File: config.mk
export PLATFORM = ihp-sg13g2
export DESIGN_NAME = control_fsm
export DESIGN_NICKNAME = d
export VERILOG_FILES = /design/src/rtl/control_fsm_pkg.sv /design/src/rtl/control_fsm_imm_deco.sv /design/src/rtl/control_fsm.sv
export SDC_FILE = /design/constraint.sdc
export NUM_CORES = 1
export LEC_CHECK = 0
export BUFFER_PORTS_ARGS = -buffer_cell sg13g2_buf_4
export CAP_MARGIN = 5
export CORE_AREA = 18 18 81 84
export CTS_CLUSTER_SIZE = 6
export DETAILED_ROUTE_END_ITERATION = 8
export DIE_AREA = 0 0 99 102
export PLACE_DENSITY_LB_ADDON = 0.08
export REMOVE_ABC_BUFFERS = 1
export SLEW_MARGIN = 20
export SYNTH_ARGS = -nofsm -noshare
export SYNTH_HDL_FRONTEND = slang
export SYNTH_SLANG_ARGS = --single-unit
File: constraint.sdc
create_clock -name clk -period 3.3 [get_ports clk]
set_input_delay 0.99 -clock clk [delete_from_list [all_inputs] [get_ports clk]]
set_output_delay 0.99 -clock clk [all_outputs]
set_load 0.03 [all_outputs]
File: src/rtl/control_fsm_pkg.sv
// Shared definitions for the multicycle main control unit: opcodes, state codes,
// aluOp codes shared with aluDeco, and the Moore output decode of each state.
package control_fsm_pkg;

  typedef enum logic [3:0] {
    S_FETCH    = 4'd0,
    S_DECODE   = 4'd1,
    S_MEMADR   = 4'd2,
    S_MEMREAD  = 4'd3,
    S_MEMWB    = 4'd4,
    S_MEMWRITE = 4'd5,
    S_EXECR    = 4'd6,
    S_EXECI    = 4'd7,
    S_ALUWB    = 4'd8,
    S_BEQ      = 4'd9,
    S_JAL      = 4'd10
  } state_t;

  localparam state_t RESET_STATE = S_FETCH;

  localparam logic [6:0] OP_LW  = 7'b0000011;
  localparam logic [6:0] OP_SW  = 7'b0100011;
  localparam logic [6:0] OP_R   = 7'b0110011;
  localparam logic [6:0] OP_I   = 7'b0010011;
  localparam logic [6:0] OP_BEQ = 7'b1100011;
  localparam logic [6:0] OP_JAL = 7'b1101111;

  localparam logic [1:0] ALUOP_ADD   = 2'b00;
  localparam logic [1:0] ALUOP_SUB   = 2'b01;
  localparam logic [1:0] ALUOP_FUNCT = 2'b10;

  localparam logic [1:0] IMM_I = 2'b00;
  localparam logic [1:0] IMM_S = 2'b01;
  localparam logic [1:0] IMM_B = 2'b10;
  localparam logic [1:0] IMM_J = 2'b11;

  typedef struct packed {
    logic [1:0] aluOp;
    logic [1:0] aluSrcA;
    logic [1:0] aluSrcB;
    logic [1:0] resultSrc;
    logic       adrSrc;
    logic       irWrite;
    logic       pcUpdate;
    logic       branch;
    logic       regWrite;
    logic       memWrite;
  } ctrl_t;

  // Unlisted codes (including 11..15) decode to all-zero controls.
  function automatic ctrl_t state_decode(input state_t s);
    ctrl_t c;
    c = '0;
    case (s)
      S_FETCH: begin
        c.irWrite   = 1'b1;
        c.aluSrcB   = 2'b10;
        c.resultSrc = 2'b10;
        c.pcUpdate  = 1'b1;
      end
      S_DECODE: begin
        c.aluSrcA = 2'b01;
        c.aluSrcB = 2'b01;
      end
      S_MEMADR: begin
        c.aluSrcA = 2'b10;
        c.aluSrcB = 2'b01;
      end
      S_MEMREAD: c.adrSrc = 1'b1;
      S_MEMWB: begin
        c.resultSrc = 2'b01;
        c.regWrite  = 1'b1;
      end
      S_MEMWRITE: begin
        c.adrSrc   = 1'b1;
        c.memWrite = 1'b1;
      end
      S_EXECR: begin
        c.aluSrcA = 2'b10;
        c.aluOp   = ALUOP_FUNCT;
      end
      S_EXECI: begin
        c.aluSrcA = 2'b10;
        c.aluSrcB = 2'b01;
        c.aluOp   = ALUOP_FUNCT;
      end
      S_ALUWB: c.regWrite = 1'b1;
      S_BEQ: begin
        c.aluSrcA = 2'b10;
        c.aluOp   = ALUOP_SUB;
        c.branch  = 1'b1;
      end
      S_JAL: begin
        c.aluSrcA  = 2'b01;
        c.aluSrcB  = 2'b10;
        c.pcUpdate = 1'b1;
      end
      default: c = '0;
    endcase
    return c;
  endfunction

endpackage

File: src/rtl/control_fsm_imm_deco.sv
// Immediate-format select from the opcode; purely combinational, independent of state.
module imm_deco
  import control_fsm_pkg::*;
(
  input  logic [6:0] op,
  output logic [1:0] immSrc
);

  always_comb begin
    immSrc = IMM_I;
    case (op)
      OP_SW:   immSrc = IMM_S;
      OP_BEQ:  immSrc = IMM_B;
      OP_JAL:  immSrc = IMM_J;
      default: immSrc = IMM_I;
    endcase
  end

endmodule

File: src/rtl/control_fsm.sv
// Multicycle main control FSM: sequences lw/sw/R/I/beq/jal one state per clock
// and drives every datapath enable and select.
module control_fsm
  import control_fsm_pkg::*;
(
  input  logic       clk,
  input  logic       rst_n,
  input  logic [6:0] op,
  input  logic       zero,
  output logic [1:0] aluOp,
  output logic [1:0] aluSrcA,
  output logic [1:0] aluSrcB,
  output logic [1:0] resultSrc,
  output logic       adrSrc,
  output logic       irWrite,
  output logic       pcWrite,
  output logic       regWrite,
  output logic       memWrite,
  output logic [1:0] immSrc,
  output logic       illegalOp
);

  state_t r_state;
  state_t w_next;
  ctrl_t  r_ctrl;
  logic   w_op_known;

  assign w_op_known = (op == OP_LW) || (op == OP_SW) || (op == OP_R) ||
                      (op == OP_I)  || (op == OP_BEQ) || (op == OP_JAL);

  always_comb begin
    w_next = S_FETCH;
    case (r_state)
      S_FETCH:  w_next = S_DECODE;
      S_DECODE: begin
        case (op)
          OP_LW, OP_SW: w_next = S_MEMADR;
          OP_R:         w_next = S_EXECR;
          OP_I:         w_next = S_EXECI;
          OP_BEQ:       w_next = S_BEQ;
          OP_JAL:       w_next = S_JAL;
          default:      w_next = S_FETCH;
        endcase
      end
      S_MEMADR:  w_next = (op == OP_LW) ? S_MEMREAD : S_MEMWRITE;
      S_MEMREAD: w_next = S_MEMWB;
      S_EXECR:   w_next = S_ALUWB;
      S_EXECI:   w_next = S_ALUWB;
      S_JAL:     w_next = S_ALUWB;
      default:   w_next = S_FETCH;
    endcase
  end

  // Controls are registered from the next state, so they always equal the
  // Moore decode of r_state, and reset forces the FETCH pattern at once.
  always_ff @(posedge clk or negedge rst_n) begin
    if (!rst_n) begin
      r_state <= RESET_STATE;
      r_ctrl  <= state_decode(RESET_STATE);
    end else begin
      r_state <= w_next;
      r_ctrl  <= state_decode(w_next);
    end
  end

  assign aluOp     = r_ctrl.aluOp;
  assign aluSrcA   = r_ctrl.aluSrcA;
  assign aluSrcB   = r_ctrl.aluSrcB;
  assign resultSrc = r_ctrl.resultSrc;
  assign adrSrc    = r_ctrl.adrSrc;
  assign irWrite   = r_ctrl.irWrite;
  assign regWrite  = r_ctrl.regWrite;
  assign memWrite  = r_ctrl.memWrite;
  assign pcWrite   = r_ctrl.pcUpdate | (r_ctrl.branch & zero);
  // op is only meaningful once the IR has loaded, hence DECODE-qualified.
  assign illegalOp = (r_state == S_DECODE) && !w_op_known;

  imm_deco u_imm_deco (
    .op     (op),
    .immSrc (immSrc)
  );

endmodule

# ---- Word level (Yosys, flattened, before mapping)
# Index checks and enable logic that the tools add are counted.
dict set report totals {
  out_inout_bits 16
  inputBits 10
  wordCells 67
  regBits 18
}
dict set report op_classes {
  bitwise_logic 2
  n_reduce_logical 18
  n_mux 14
  eq_ne 22
}
# operator count
set ops {}
lappend ops {{case mux 4 bit (5 select lines)} 2}
lappend ops {{equality test 4 x 3 -> 1 bit (second input constant)} 6}
lappend ops {{equality test 4 x 2 -> 1 bit (second input constant)} 4}
lappend ops {{equality test 4 bit (second input constant)} 4}
lappend ops {{case mux 2 bit (2 select lines)} 4}
lappend ops {{equality test 7 x 6 -> 1 bit (second input constant)} 2}
lappend ops {{equality test 7 bit (second input constant)} 2}
lappend ops {{OR reduction 2 bit} 6}
lappend ops {{equality test 4 x 1 -> 1 bit (second input constant)} 2}
lappend ops {{zero test 4 bit} 2}
lappend ops {{equality test 7 x 2 -> 1 bit (second input constant)} 1}
lappend ops {{equality test 7 x 5 -> 1 bit (second input constant)} 1}
lappend ops {{two-way mux 1 bit} 6}
lappend ops {{case mux 2 bit (3 select lines)} 1}
lappend ops {{OR reduction 3 bit} 2}
lappend ops {{logical OR 1 bit} 5}
lappend ops {{OR reduction 4 bit} 1}
lappend ops {{two-way mux 3 bit} 1}
lappend ops {{bitwise AND 1 bit} 1}
lappend ops {{logical AND 1 bit} 1}
lappend ops {{zero test 1 bit} 1}
lappend ops {{bitwise OR 1 bit} 1}

# ---- Depth between registers and ports, before layout
dict set report logic_depth {
  ltp_word 8
  depth_mapped 7
  mapped_depth_nobuf 7
}

# ---- Modules after synthesis
# From an unflattened synthesis, not the netlist that was laid out.
dict set report unflattened {
  hier_cells 85
  area_unflattened_um2 1426.1
}
# mod area_each_um2 cells_per_inst instances
set modules_own_cells {}
lappend modules_own_cells {control_fsm 1348.1 77 1}
lappend modules_own_cells {imm_deco 78.0 8 1}

# ---- Least setup slack after synthesis
# No wires, ideal clock.
dict set report synth_path {
  kind {input to output}
  from {input op[4]}
  to {output illegalOp}
  required_ns 2.310
  t_arrival_ns 1.612
  setup_slack_ns 0.698
  stages 3
  path_buffers 0
  cell_sequence {nand3b_1 > nor3_2 > nor3_1}
}
dict set report synth_between {
  elab_chain_cells 8
  elab_cells_between_ends 13
  classes_between {6 x eq/ne; 7 x reduce/logical}
}
# element line
set synth_lines {}
lappend synth_lines {{from (decl)} control_fsm.sv:8} ;# input logic [6:0] op,
lappend synth_lines {{equality test 7 x 2 -> 1 bit / equality test 7 x 6 -> 1 bit (equally long branches)} control_fsm.sv:28} ;# assign w_op_known = (op == OP_LW) || (op == OP_SW) || (op == OP_R) ||
lappend synth_lines {{logical OR 1 bit (3 in series)} control_fsm.sv:28}
lappend synth_lines {{logical OR 1 bit} control_fsm.sv:29} ;# (op == OP_I) || (op == OP_BEQ) || (op == OP_JAL);
lappend synth_lines {{logical OR 1 bit *} control_fsm.sv:29}
lappend synth_lines {{zero test 1 bit *} control_fsm.sv:76} ;# assign illegalOp = (r_state == S_DECODE) && !w_op_known;
lappend synth_lines {{logical AND 1 bit *} control_fsm.sv:76}
lappend synth_lines {{to (decl)} control_fsm.sv:20} ;# output logic illegalOp
# Mark *: on every way between the ends. The rest lies on a longest branch, timed or not.

# ---- Worst setup path in the final report
dict set report layout_path {
  from {input op[4]}
  to {output immSrc[0]}
}
dict set report layout_between {
  elab_chain_cells 2
  elab_cells_between_ends 4
  classes_between {3 x eq/ne; 1 x mux}
}
# element line
set layout_lines {}
lappend layout_lines {{equality test 7 bit / equality test 7 x 6 -> 1 bit (equally long branches)} control_fsm_imm_deco.sv:11} ;# case (op)
lappend layout_lines {{case mux 2 bit (3 select lines) *} control_fsm_imm_deco.sv:11}
lappend layout_lines {{to (decl)} control_fsm.sv:19} ;# output logic [1:0] immSrc,
# Marks and branches as above.

==> summary.txt <==
status = completed
fmax = 376.2 MHz
mapped cell area = 0.001361 sq mm
clock skew = 0.004980 ns
H-Tree Level Count = 2
grt total ovfl = 0
clock root cell = buf_2
first-pass GRT wire length = 4413 um
final worst slack = 0.6415 ns
TritonCTS buffer count = 5
layout net count = 121
Reg2Reg Depth = 6
worst r2r dst = aluSrcB[0]
all-layer global routing usage = 4.224%
Core Area = 0.004010 sq mm
top cells by area, synth = dfrbpq_1, nor2_1, and2_1
post-layout min period = 2.659 ns
vias in the first global route = 702
Overall Power = 0.0005348 W
max-cap check violation count = 0
startpoint types = input port
initial DRC count = 37
hold buffer count at cts = 0
critical path launch point = op[4]
#FFs+latches synth = 15
TAP cells = 0
Worst Setup End Kind = primary output
drt total wl = 2624 um
Clock transition at path regs = 0.05 ns
critical path class = input port to primary output
worst path arrival time = 1.67 ns
Synthesis Warnings = 1
DRC viols = 0
Routed Antenna Nets = 0
cell leakage power = 150.4 nW
Clock Sinks = 15
RSZ-0062 raised after global routing = no
Post-CTS Setup Bufs = 0
share of the synthesized area in the top cell type = 54.00%
Tightest Pin Transition = 0.2138 ns
setup violators final = 0
initial antenna violation count = 0
pre-CTS setup slack = 0.6383 ns
R2R setup slack = 2.17 ns
reg-to-reg startpoint = r_state[0]
Post-Syn Instances = 79
Avg Inst Size Synth = 17.23 sq um
sequential area share after synthesis = 54.00%
Final TNS setup = 0 ns
crit path to = immSrc[0]
Port Buffers = 25
via count = 638
vias per cell = 5.800
Hold Crit Class = register to register
largest net degree at the start of global routing = 9
Yosys top cell by area = dfrbpq_1
CP Max Fanout = 6
share of layout cells above drive strength 1 = 39.09%
count leader, synth = dfrbpq_1
Post-synth top flop = dfrbpq_1
Area Growth Syn to Fin = 30.40%
final non-filler cell total = 110
PostCTS Resize Cnt = 0
DP Wirelength = 2135 um
max-fanout violation count = 0
Worst-Skew Late Latency = 0.18 ns
wire length per cell = 23.85 um
Initial Util = 33.94%
pwr dens = 301.4 mW/mm^2
Final Hold Fails = 0
# diodes = 0
Die X = 99 um
Die ar. = 0.01010 sq mm
Slew HR = 91.47%
num ports = 26
final period utilization = 80.56%
TritonCTS clock tree = done
Synth cell types = 28
Crit path required time = 2.31 ns
CTS Buffer Depth = 2
Post-Place Cells = 104
Die H = 102 um
TritonRoute pass-1 iters = 4
maximum VDD drop = 0.8987 mV
number of placement rows = 17
top cells by instance count after synthesis = dfrbpq_1, nor2_1
Max Slew Vio Count = 0
GPL Wtd Cong = 0.4846
[worst min path at each step]
stage                     from        to  slack (ns)  cells past startpoint
finish              r_state[1]  regWrite        0.39                      1
floorplan           r_state[1]  regWrite        0.32                      1
global route        r_state[1]  regWrite        0.41                      1
CTS                 r_state[1]  regWrite        0.39                      1
detailed placement  r_state[1]  regWrite        0.37                      1
global placement    r_state[1]  regWrite        0.37                      1
[where the power goes]
| part | total (W) | internal [W] | switching, W |
|---|---|---|---|
| Clock | 0.0000686 | 0.0000307 | 0.0000377 |
| Sequential | 0.000301 | 0.000289 | 0.0000120 |
| Combinational | 0.000165 | 0.0000724 | 0.0000923 |
[cell families after synthesis]
kind of cell	Yosys count	synth area share, %
flops	15	54.00
compound gates	11	8.131
mux	1	1.467
buf+inv	9	4.133
simple gates	42	31.20
xor+xnor	1	1.067
[registers in the layout, summed over array words and instances (netlist names)]
| signal | flops |
|---|---|
| r_state | 4 |
| aluOp | 2 |
| aluSrcA | 2 |
| aluSrcB | 2 |
| adrSrc | 1 |
| irWrite | 1 |
| memWrite | 1 |
| regWrite | 1 |
| resultSrc | 1 |
[layout by cell type (no fill, tap or decap), types with 2 or more instances in the layout]
cell type   n
a21oi_1     3
and2_1      5
and3_1      2
buf_2       5
buf_4      25
dfrbpq_1   15
inv_1       6
inv_2       3
nand2_1     4
nand2b_1    5
nand3_1     3
nand4_1     2
nor2_1      7
nor3_1      4
nor3_2      2
o21ai_1     5
[worst max-delay path, cell delays in order]
cell      delay, ns
buf_4          0.07
nand3b_1       0.19
nor2_1         0.11
o21ai_1        0.10
nor2_1         0.08
buf_4          0.12
[metrics by stage]
stage	hold slack [ns]	utilization (%)	cell area, sq um
2_1_floorplan	0.3229	-	1354
3_5_place_dp	0.3652	42.99	1724
5_1_grt	0.4076	44.25	1774
3_3_place_gp	0.3716	42.99	1724
4_1_cts	0.3852	44.25	1774
6_report	0.3887	44.25	1774
[layer usage]
layer	wire (um)	up-vias	track usage, %
Metal5	0	-	0
Metal4	21	0	0.1410
Metal3	1196	3	6.280
Metal2	1405	295	10.95
Metal1	-	340	-
[final cells by class]
cell class	count	area [sq um]
Multi-Input combinational cell	55	569.7
Clock inverter	1	5.443
Timing Repair Buffer	26	370.1
Clock buffer	5	45.36
Fill cell	250	2235
Inverter	8	48.99
Sequential cell	15	734.8
Note: power is estimated with default switching activity, not from simulation.
